**src/rtl/volume_pkg.sv**
```systemverilog
// Shared constants and types for the volume stage: sample width, shift limits,
// reset shift and the 3-bit shift type.
package volume_pkg;

    localparam int sample_width_c = 24;
    localparam int shift_min_c    = 1;
    localparam int shift_max_c    = 7;
    localparam int shift_reset_c  = 3;

    typedef logic [2:0] shift_t;

    function automatic logic shift_in_range(input shift_t shift, input shift_t lo, input shift_t hi);
        shift_in_range = (shift >= lo) && (shift <= hi);
    endfunction

endpackage

```
**src/rtl/volume_step_counter.sv**
```systemverilog
// Saturating up/down attenuation register. It steps once per cycle while a
// single control input is high and holds at the limits without wrapping.
module volume_step_counter
    import volume_pkg::*;
#(
    parameter int shift_reset_p = shift_reset_c,
    parameter int shift_min_p   = shift_min_c,
    parameter int shift_max_p   = shift_max_c
) (
    input  logic   clk_i,
    input  logic   reset_i,
    input  logic   up_i,
    input  logic   down_i,
    output shift_t shift_o
);

    localparam shift_t reset_val_c = shift_t'(shift_reset_p);
    localparam shift_t min_val_c   = shift_t'(shift_min_p);
    localparam shift_t max_val_c   = shift_t'(shift_max_p);

    shift_t shift_q;
    shift_t shift_d;

    // Next-shift selection from the level-sensitive controls, clamped at both limits
    always_comb begin
        shift_d = shift_q;
        case ({up_i, down_i})
            2'b10: begin
                if (shift_q < max_val_c) begin
                    shift_d = shift_q + 3'd1;
                end else begin
                    shift_d = shift_q;
                end
            end
            2'b01: begin
                if (shift_q > min_val_c) begin
                    shift_d = shift_q - 3'd1;
                end else begin
                    shift_d = shift_q;
                end
            end
            default: shift_d = shift_q;
        endcase
    end

    // Shift register with synchronous reset to the default attenuation
    always_ff @(posedge clk_i) begin
        if (reset_i) begin
            shift_q <= reset_val_c;
        end else begin
            shift_q <= shift_d;
        end
    end

    assign shift_o = shift_q;

endmodule

```
**src/rtl/volume_ctrl.sv**
```systemverilog
// Digital volume stage: zero-latency logical right shift of each unsigned sample
// by a registered, saturating attenuation amount.
module volume_ctrl
    import volume_pkg::*;
#(
    parameter int width_p       = sample_width_c,
    parameter int shift_reset_p = shift_reset_c,
    parameter int shift_min_p   = shift_min_c,
    parameter int shift_max_p   = shift_max_c
) (
    input  logic               clk_i,
    input  logic               reset_i,
    input  logic [width_p-1:0] sound_i,
    input  logic               up_i,
    input  logic               down_i,
    output logic [width_p-1:0] sound_o
);

    shift_t             shift_r;
    logic [width_p-1:0] sound_s;

    volume_step_counter #(
        .shift_reset_p (shift_reset_p),
        .shift_min_p   (shift_min_p),
        .shift_max_p   (shift_max_p)
    ) u_step_counter (
        .clk_i   (clk_i),
        .reset_i (reset_i),
        .up_i    (up_i),
        .down_i  (down_i),
        .shift_o (shift_r)
    );

    // Barrel shift; shift 0 is unreachable, so the fallback mutes rather than passes full scale
    always_comb begin
        sound_s = {width_p{1'b0}};
        case (shift_r)
            3'd1:    sound_s = sound_i >> 3'd1;
            3'd2:    sound_s = sound_i >> 3'd2;
            3'd3:    sound_s = sound_i >> 3'd3;
            3'd4:    sound_s = sound_i >> 3'd4;
            3'd5:    sound_s = sound_i >> 3'd5;
            3'd6:    sound_s = sound_i >> 3'd6;
            3'd7:    sound_s = sound_i >> 3'd7;
            default: sound_s = {width_p{1'b0}};
        endcase
    end

    assign sound_o = sound_s;

    volume_shift_chk #(
        .shift_min_p (shift_min_p),
        .shift_max_p (shift_max_p)
    ) u_shift_chk (
        .clk_i   (clk_i),
        .reset_i (reset_i),
        .shift_i (shift_r)
    );

endmodule

// Range checker for the attenuation register.
module volume_shift_chk
    import volume_pkg::*;
#(
    parameter int shift_min_p = shift_min_c,
    parameter int shift_max_p = shift_max_c
) (
    input logic   clk_i,
    input logic   reset_i,
    input shift_t shift_i
);

    localparam shift_t min_val_c = shift_t'(shift_min_p);
    localparam shift_t max_val_c = shift_t'(shift_max_p);

    a_shift_in_range: assert property (@(posedge clk_i) disable iff (reset_i)
        shift_in_range(shift_i, min_val_c, max_val_c));

endmodule

```
**config.mk**
```make
export PLATFORM = ihp-sg13g2
export DESIGN_NAME = volume_ctrl
export DESIGN_NICKNAME = d
export VERILOG_FILES = /design/src/rtl/volume_pkg.sv /design/src/rtl/volume_step_counter.sv /design/src/rtl/volume_ctrl.sv
export SDC_FILE = /design/constraint.sdc
export NUM_CORES = 1
export LEC_CHECK = 0
export BUFFER_PORTS_ARGS = -buffer_cell sg13g2_buf_2
export CAP_MARGIN = 0
export CORE_UTILIZATION = 54
export CTS_BUF_LIST = sg13g2_buf_16
export DETAILED_ROUTE_END_ITERATION = 12
export GPL_ROUTABILITY_DRIVEN = 1
export GPL_TIMING_DRIVEN = 0
export PLACE_DENSITY = 0.9
export SYNTH_ARGS = -nofsm -noshare
export SYNTH_HDL_FRONTEND = slang
export SYNTH_SLANG_ARGS = --single-unit
```
**constraint.sdc**
```tcl
create_clock -name clk_i -period 1.18 [get_ports clk_i]
set_input_delay 0.236 -clock clk_i [delete_from_list [all_inputs] [get_ports clk_i]]
set_output_delay 0.236 -clock clk_i [all_outputs]
set_load 0.1 [all_outputs]
```
==> impl_metrics.yaml, run 1 <==
synthesis:
  yosysWarningCount: 1
  synth_area_leaders: "mux2_1 15%, mux4_1 15%, o21ai_1 10%"
  yosysMostFrequentCell: "o21ai_1"
  synthCells: 184
  synth_seq_cells: 3
  syn-cell-area_mm2: 0.00235
  ys_types: 28
  synth_area_per_cell_um2: 12.8
  synth.top_cell.area_share_pct: 14.7
  ys_seq_area_share_pct: 6.26
  synth_largest_area_cell: "mux2_1"
  synthFlopType: "dfrbpq_1"
  synth.cells.most_frequent: "26 x o21ai_1, 19 x mux2_1, 19 x nand2_1"
clock_network:
  root_buffer: "buf_16"
  ctsHoldBuffers: 0
  cts.path.max_buffers: 2
  cts-resized-gates: 122
  cts.htree.levels: 1
  postCtsSetupBuffers: 26
  cts.sinks: 3
  cts_made_buffers: 3
placement:
  io_buffers: 49
  place_congestion: 0.507
  dp_hpwl_mm: 5.84
floorplan:
  row_count: 17
  die_x_um: 101
  initial_core_util_pct: 56.0
  io_pins: 52
  die_y_um: 101
run_status:
  outcome: "stopped before the end"
  tool.error: "[ERROR DPL-0038] Utilization greater than 100%, impossible to legalize"
  failed_stage: "4_1_cts"
==> metrics by stage <==
stage / worst slack (ns) / hold WS (ns) / TNS (ns) / std cells / cell area, µm²
floorplan: -0.392 / 0.289 / -3.62 / 186 / 2410
global placement: -0.111 / 0.365 / -0.941 / 235 / 2850
detailed placement: -0.724 / 0.367 / -13.05 / 252 / 2980
==> logic make-up after synthesis <==
group / share of synthesized area, %
simple gates: 24.0
compound gates: 26.6
mux: 29.3
buf+inv: 13.2
flops: 6.26
other cells: 0.618
==> run 2: changes to the inputs <==
- CORE_AREA: unset -> 18 18 109 112
- CORE_UTILIZATION: 54 -> unset
- CTS_BUF_LIST: sg13g2_buf_16 -> unset
- DIE_AREA: unset -> 0 0 127 130
- PLACE_DENSITY: 0.9 -> unset
- PLACE_DENSITY_LB_ADDON: unset -> 0.15
==> run 2 against run 1 <==
- the flow now finishes, with violations (setup timing)
- synthesized cell count unchanged
- area after synthesis unchanged
==> impl_metrics.yaml, run 2 <==
run_status:
  outcome: "finished, violations left"
  violations: "setup timing"
synthesis:
  synth_seq_cells: 3
  synth_largest_area_cell: "mux2_1"
  ys_types: 28
  syn-cell-area_mm2: 0.00235
  synth.top_cell.area_share_pct: 14.7
  synthCells: 184
  ys_seq_area_share_pct: 6.26
  yosysWarningCount: 1
  yosysMostFrequentCell: "o21ai_1"
  synth.cells.most_frequent: "26 x o21ai_1, 19 x mux2_1, 19 x nand2_1"
  synth_area_leaders: "mux2_1 15%, mux4_1 15%, o21ai_1 10%"
  synthFlopType: "dfrbpq_1"
  synth_area_per_cell_um2: 12.8
placement:
  place_congestion: 0.537
  placed_area_mm2: 0.00298
  io_buffers: 49
  place_ws_ns: -0.761
  dp_hpwl_mm: 6.55
power_and_ir_drop:
  power_density_mw_per_mm2: 585
  finalPower_uw: 2540
  ir_drop_v: 0.00530
  leakage_uw: 0.297
floorplan:
  die_area_mm2: 0.0165
  die_y_um: 130
  coreArea_mm2: 0.00823
  nWellTaps: 0
  row_count: 24
  initial_core_util_pct: 28.5
  io_pins: 52
  die_x_um: 127
clock_network:
  cts_made_buffers: 3
  cts.path.max_buffers: 2
  cts_tree: "built"
  cts.htree.levels: 1
  cts.clk_slew.worst_paths_ns: 0.03
  root_buffer: "buf_4"
  clock_latency_ns: 0.15
  cts.sinks: 3
layout:
  final_common_cell: "buf_8"
  final_nets: 310
  area_growth_pct: 84.8
  largest_register_ffs: 3
  final_cell_area_mm2: 0.00434
  drive_gt1_share_pct: 42.7
  antennaDiodeCount: 0
  final_cell_mix: "37 x buf_8, 32 x buf_2, 26 x o21ai_1"
sta:
  timing.final.ws_setup_ns: -0.247
  finalMaxSlewViolations: 0
  fin_skew_ns: 0.000826
  hold_violations: 0
  worst_pin_slew_ns: 0.184
  fin_tns_setup_ns: -4.53
  min_period_over_period_pct: 121
  max_freq_mhz: 701
  fanout_violations: 0
  relSlewSlack_pct: 92.7
  timing.hold.ws_ns: 0.217
  rsz0062_at_grt: "yes"
  fin_crit_ns: 1.43
  finalSetupViolCount: 23
setup_path:
  worstPathArrival_ns: 1.19
  cp-start-kind: "flip-flop"
  critPathRequiredTime_ns: 0.94
  critPathMaxFanout: 8
  worst-setup-path-type: "flip-flop to output pin"
  regToRegSetupSlack_ns: 0.07
  crit_path_end_kind: "output pin"
global_route:
  grt_overflow: 0
  grt_use_total_pct: 7.15
  grt_antenna_before_repair: 0
  grt_pass1_wl_mm: 13.3
  grt_pass1_vias: 1876
  grt_max_degree: 9
detailed_routing:
  viasPerCell: 6.42
  ant_nets: 0
  wl_per_cell_um: 31.1
  drt_first_pass_iters: 4
  drtIter0Drc: 103
  wl_mm: 8.73
  drc: 0
  vias: 1803
hold_path:
  min_path_type: "input port to flip-flop"
job:
  drv_cap: 0
-- run 2: cell counts after synthesis --
Identical to the previous run, type by type.
-- run 2: per-layer routing --
metal | GRT usage [%] | wire length, µm | vias to the layer above
Metal5 | 0 | 0 | -
Metal4 | 0.334 | 350 | 0
Metal3 | 11.6 | 4020 | 50
Metal2 | 17.2 | 4360 | 878
Metal1 | - | - | 875
-- run 2: power breakdown --
| part | internal (µW) | switching, µW |
|---|---|---|
| Combinational | 1070 | 1180 |
| Clock | 94.7 | 34.4 |
| Sequential | 151 | 7.19 |
| Total | 1310 | 1220 |
-- run 2: kinds of logic after synthesis --
logic type | after synthesis | share of synthesized area (%)
compound gates | 61 | 26.6
flops | 3 | 6.26
simple gates | 66 | 24.0
other cells | 2 | 0.618
mux | 28 | 29.3
buf+inv | 24 | 13.2
-- run 2: final timing paths --
path / startpoint / depth (start not counted) / to
hold / removal: reset_i / 2 / u_step_counter.shift_o[2]$_SDFFE_PP0P_
setup reg to reg: u_step_counter.shift_o[0]$_SDFFE_PP1P_ / 10 / u_step_counter.shift_o[0]$_SDFFE_PP1P_
setup / recovery: u_step_counter.shift_o[1]$_SDFFE_PP1P_ / 8 / sound_o[7]
hold reg to reg: u_step_counter.shift_o[2]$_SDFFE_PP0P_ / 5 / u_step_counter.shift_o[2]$_SDFFE_PP0P_
-- run 2: repair_timing --
item                       in CTS  in global routing
setup endpoints to repair      26                 24
setup buffers                  19                  7
resized for setup             126                 16
hold buffers                    0                  0
pin swaps                      19                 19
-- run 2: final cells by class --
class                           count  area, µm²
Buffer                             14        381
Clock inverter                      1       5.44
Fill cell                         471       3890
Inverter                            9       59.9
Tie cell                            4       29.0
Sequential cell                     3        152
Multi-Input combinational cell    155       1940
Timing Repair Buffer               92       1730
Clock buffer                        3       43.5
-- run 2: stage by stage --
stage	util, %	cells
6_report	52.8	281
5_1_grt	52.8	281
4_1_cts	51.0	275
3_5_place_dp	36.2	252
3_3_place_gp	34.7	235
2_1_floorplan	-	186
-- run 2: worst max-delay path: stages, from the launching register on --
cell and delay (ns):
dfrbpq_2 0.20, buf_16 0.08, buf_16 0.06, buf_16 0.07, nor2b_2 0.13, buf_8 0.11, a221oi_1 0.07, o21ai_1 0.16
buf_8 0.15
No activity file was read; power rests on OpenSTA's default activity.
==> run 3: changes to the inputs <==
- BUFFER_PORTS_ARGS: -buffer_cell sg13g2_buf_2 -> -buffer_cell sg13g2_buf_4
==> run 3 against run 2 <==
- cell area increased by 3.1%
- hold slack better by 0.0040 ns
- die area is the same
- setup slack improved by 0.0024 ns
- critical path type unchanged
- first-iteration DRC count grew 25%
- critical path depth shrank 1
- wire length rose by 0.38%
- the run still ends with setup timing unresolved
==> impl_metrics.yaml, run 3 (synthesis results as in run 2) <==
global_route:
  grt_use_total_pct: 7.25
  grt_pass1_vias: 1918
  grt_overflow: 0
  grt_max_degree: 9
  grt_pass1_wl_mm: 13.5
  grt_antenna_before_repair: 0
setup_path:
  worstPathArrival_ns: 1.19
  worstSetupStartpoint: "u_step_counter.shift_o[1]$_SDFFE_PP1P_"
  critPathRequiredTime_ns: 0.94
  worst-setup-path-type: "flip-flop to output pin"
  cp-start-kind: "flip-flop"
  ff2ff_path_depth: 8
  critPathMaxFanout: 7
  cp_common_cell: "buf_16"
  cpLargestDelayFamily: "buffers and inverters"
  rr_startpoint: "u_step_counter.shift_o[0]$_SDFFE_PP1P_"
  critical_path.cell_chain: "buf_16 -> buf_16 -> nor2b_2 -> buf_2 -> a21oi_2 -> a22oi_1 -> buf_8"
  crit_cells: 7
  crit_path_end_kind: "output pin"
  max_stage_delay_ns: 0.22
  cpMaxStageDelayCell: "dfrbpq_2"
  worst-path-buf-inv: 4
power_and_ir_drop:
  ir_drop_v: 0.0107
  power_density_mw_per_mm2: 569
  leakage_uw: 0.293
  finalPower_uw: 2550
layout:
  antennaDiodeCount: 0
  largest_register_ffs: 3
  final_nets: 310
  area_growth_pct: 90.5
  final_common_cell: "buf_8"
  drive_gt1_share_pct: 41.6
  final_cell_mix: "35 x buf_8, 33 x buf_4, 26 x o21ai_1"
placement:
  place_congestion: 0.529
  dp_hpwl_mm: 6.48
  io_buffers: 49
floorplan:
  nWellTaps: 0
  io_pins: 52
  row_count: 24
  die_x_um: 127
  coreArea_mm2: 0.00823
  initial_core_util_pct: 28.5
  die_area_mm2: 0.0165
  die_y_um: 130
detailed_routing:
  drc: 0
  wl_per_cell_um: 31.2
  wl_metal2_mm: 4.46
  wl_metal3_mm: 4.03
  vias: 1793
  ant_nets: 0
  wl_metal4_um: 270
  top_layer: "Metal4"
  drt_first_pass_iters: 4
  wl_mm: 8.77
  drtIter0Drc: 129
  viasPerCell: 6.38
hold_path:
  hp-start: "reset_i"
  whs_path_depth: 2
  min_path_type: "input port to flip-flop"
sta:
  min_period_over_period_pct: 121
  finalSetupViolCount: 23
  timing.final.ws_setup_ns: -0.244
  fin_skew_ns: 0.00161
  worst_pin_slew_ns: 0.189
  finalMaxSlewViolations: 0
  timing.hold.ws_ns: 0.221
  hold_violations: 0
  rsz0062_at_grt: "yes"
  max_freq_mhz: 702
  fin_crit_ns: 1.42
  relSlewSlack_pct: 92.5
  fanout_violations: 0
clock_network:
  cts.sinks: 3
  clock_latency_ns: 0.15
  cts.htree.levels: 1
  cts_made_buffers: 3
  cts_tree: "built"
  cts.path.max_buffers: 2
  cts.clk_slew.worst_paths_ns: 0.03
  root_buffer: "buf_4"
run_status:
  violations: "setup timing"
  outcome: "finished, violations left"
job:
  drv_cap: 0
[run 3: through the flow]
| stage | util, % | std cells | setup slack, ns | setup TNS (ns) | instance area (µm²) |
|---|---|---|---|---|---|
| 2_1_floorplan | - | 186 | -0.392 | -3.62 | 2410 |
| 3_3_place_gp | 37.9 | 235 | -0.127 | -0.995 | 3120 |
| 3_5_place_dp | 39.4 | 252 | -0.696 | -11.53 | 3240 |
| 4_1_cts | 53.5 | 278 | -0.258 | -4.30 | 4400 |
| 5_1_grt | 54.4 | 281 | -0.301 | -5.64 | 4480 |
| 6_report | 54.4 | 281 | -0.244 | -4.26 | 4480 |
[run 3: final cells by class]
| class | instances | area (µm²) |
|---|---|---|
| clock buffer | 3 | 43.5 |
| buffer | 13 | 376 |
| timing repair buffer | 93 | 1880 |
| sequential | 3 | 152 |
| fill | 454 | 3750 |
| multi-input combinational | 155 | 1930 |
| clock inverter | 1 | 5.44 |
| tie | 4 | 29.0 |
| inverter | 9 | 56.2 |
[run 3: where the power goes]
group / switching, µW / total [µW] / internal, µW
sequential: 13.2 / 164 / 151
clock: 33.2 / 128 / 94.6
combinational: 1180 / 2250 / 1080
[run 3: per-layer routing]
| layer | GRT usage (%) | vias up |
|---|---|---|
| Metal1 | - | 875 |
| Metal2 | 17.7 | 869 |
| Metal3 | 11.8 | 49 |
| Metal4 | 0 | 0 |
| Metal5 | 0 | - |
[run 3: path summary, 6_finish.rpt]
path	to	slack, ns
setup / recovery	sound_o[4]	-0.24
hold / removal	u_step_counter.shift_o[2]$_SDFFE_PP0P_	0.22
setup reg to reg	u_step_counter.shift_o[0]$_SDFFE_PP1P_	0.15
hold reg to reg	u_step_counter.shift_o[2]$_SDFFE_PP0P_	0.56
[run 3: timing repair]
action / CTS / global route
setup endpoints to repair: 26 / 23
hold buffers: 0 / 0
pin swaps: 23 / 8
gates resized for setup: 105 / 12
setup buffers: 23 / 5
==> run 4: changes to the inputs <==
- PLACE_DENSITY_LB_ADDON: 0.15 -> unset
==> run 4 against run 3 <==
- the run still ends with setup timing unresolved
- flip-flop and latch count is the same
- register-to-register slack worse by 0.07 ns
- first-iteration DRC count is 40% higher
- core utilization fell by 0.71 points
- sequential power hardly changed
==> impl_metrics.yaml, run 4 (synthesis results as in run 2) <==
run_status:
  outcome: "finished, violations left"
  violations: "setup timing"
floorplan:
  coreArea_mm2: 0.00823
  row_count: 24
  die_y_um: 130
  nWellTaps: 0
  die_x_um: 127
  io_pins: 52
  initial_core_util_pct: 28.5
  die_area_mm2: 0.0165
detailed_routing:
  vias: 1846
  drc: 0
  viasPerCell: 6.55
  wl_metal4_um: 583
  ant_nets: 0
  wl_mm: 8.77
  wl_per_cell_um: 31.1
  drt_first_pass_iters: 4
  wl_metal2_mm: 4.35
  drtIter0Drc: 180
  wl_metal3_mm: 3.84
layout:
  multi_input_area_mm2: 0.00195
  antennaDiodeCount: 0
  largest_register_ffs: 3
  fin_util_pct: 53.7
  final_common_cell: "buf_8"
  drive_gt1_share_pct: 42.2
  ff_latch_area_um2: 152
  final_nets: 311
  area_growth_pct: 88.0
  n_fill_cell: 470
  final_cell_mix: "38 x buf_8, 31 x buf_4, 26 x o21ai_1"
setup_path:
  critPathMaxFanout: 8
  cpLargestDelayFamily: "buffers and inverters"
  r2r_end: "u_step_counter.shift_o[1]$_SDFFE_PP1P_"
  worst-path-buf-inv: 5
  rr_startpoint: "u_step_counter.shift_o[1]$_SDFFE_PP1P_"
  worstPathArrival_ns: 1.26
  regToRegSetupSlack_ns: 0.08
  critPathRequiredTime_ns: 0.94
  cpMaxStageDelayCell: "dfrbpq_2"
  cp-start-kind: "flip-flop"
  critical_path.cell_chain: "buf_1 -> buf_8 -> buf_8 -> buf_16 -> mux2_1 -> mux4_1 -> buf_8"
  cp_common_cell: "buf_8"
  worst-setup-path-type: "flip-flop to output pin"
  crit_path_end_kind: "output pin"
  ff2ff_path_depth: 8
  max_stage_delay_ns: 0.23
clock_network:
  root_buffer: "buf_4"
  cts_made_buffers: 3
  ctsHoldBuffers: 0
  cts.clk_slew.worst_paths_ns: 0.03
  cts_tree: "built"
  cts.sinks: 3
  cts.htree.levels: 1
  clock_latency_ns: 0.15
  cts.path.max_buffers: 2
sta:
  max_freq_mhz: 666
  fin_crit_ns: 1.50
  relSlewSlack_pct: 91.1
  rsz0062_at_grt: "yes"
  hold_violations: 0
  fin_tns_setup_ns: -5.22
  min_period_over_period_pct: 127
  fanout_violations: 0
  fin_skew_ns: 0.000123
  timing.hold.ws_ns: 0.224
  worst_pin_slew_ns: 0.224
  finalSetupViolCount: 23
  finalMaxSlewViolations: 0
  timing.final.ws_setup_ns: -0.321
global_route:
  grt_antenna_before_repair: 0
  grt_pass1_wl_mm: 13.1
  grt_use_total_pct: 6.98
  grt_overflow: 0
  grt_max_degree: 9
  grt_pass1_vias: 1859
placement:
  place_ws_ns: -0.672
  place_congestion: 0.515
  io_buffers: 49
  dp_hpwl_mm: 6.12
power_and_ir_drop:
  power_density_mw_per_mm2: 575
  finalPower_uw: 2540
  leakage_uw: 0.294
  ir_drop_v: 0.0130
hold_path:
  whs_path_depth: 2
  min_path_type: "input port to flip-flop"
  hold-path-endpoint: "u_step_counter.shift_o[2]$_SDFFE_PP0P_"
  hp-start: "reset_i"
job:
  drv_cap: 0
[run 4: worst max-delay path by stage]
stage | start | to | slack, ns | depth (start not counted)
floorplan | u_step_counter.shift_o[1]$_SDFFE_PP1P_ | sound_o[7] | -0.39 | 5
global placement | u_step_counter.shift_o[1]$_SDFFE_PP1P_ | sound_o[7] | -0.09 | 6
detailed placement | u_step_counter.shift_o[0]$_SDFFE_PP1P_ | sound_o[11] | -0.67 | 9
CTS | u_step_counter.shift_o[1]$_SDFFE_PP1P_ | sound_o[0] | -0.26 | 9
global route | u_step_counter.shift_o[1]$_SDFFE_PP1P_ | sound_o[16] | -0.37 | 7
finish | u_step_counter.shift_o[1]$_SDFFE_PP1P_ | sound_o[16] | -0.32 | 7
[run 4: layer usage]
layer,track usage (%),up-vias,share of wire [%]
Metal1,-,885,-
Metal2,17.1,869,50
Metal3,11.4,92,44
Metal4,0,0,6.6
Metal5,0,-,0
[run 4: what timing repair did]
action,4_1_cts,5_1_grt
gates resized for setup,103,15
endpoints found under the setup margin,26,23
cloned,0,0
setup buffers,24,6
pin swaps,20,14
[run 4: stage by stage]
| step | cell area (µm²) | cells |
|---|---|---|
| 5_1_grt | 4420 | 282 |
| 3_5_place_dp | 3240 | 252 |
| 4_1_cts | 4310 | 279 |
| 2_1_floorplan | 2410 | 186 |
| 3_3_place_gp | 3120 | 235 |
| 6_report | 4420 | 282 |
[run 4: report_power, final]
group / internal (µW) / switching, µW / total [µW]
clock: 94.8 / 38.3 / 133
sequential: 151 / 14.1 / 165
combinational: 1070 / 1170 / 2240
total: 1310 / 1230 / 2540
[run 4: layout make-up]
| cell class | count | area share [%] |
|---|---|---|
| multi-input combinational | 155 | 44.1 |
| timing repair buffer | 94 | 41.7 |
| buffer | 13 | 7.72 |
| sequential | 3 | 3.45 |
| inverter | 9 | 1.27 |
| clock buffer | 3 | 0.986 |
| tie | 4 | 0.657 |
| clock inverter | 1 | 0.123 |
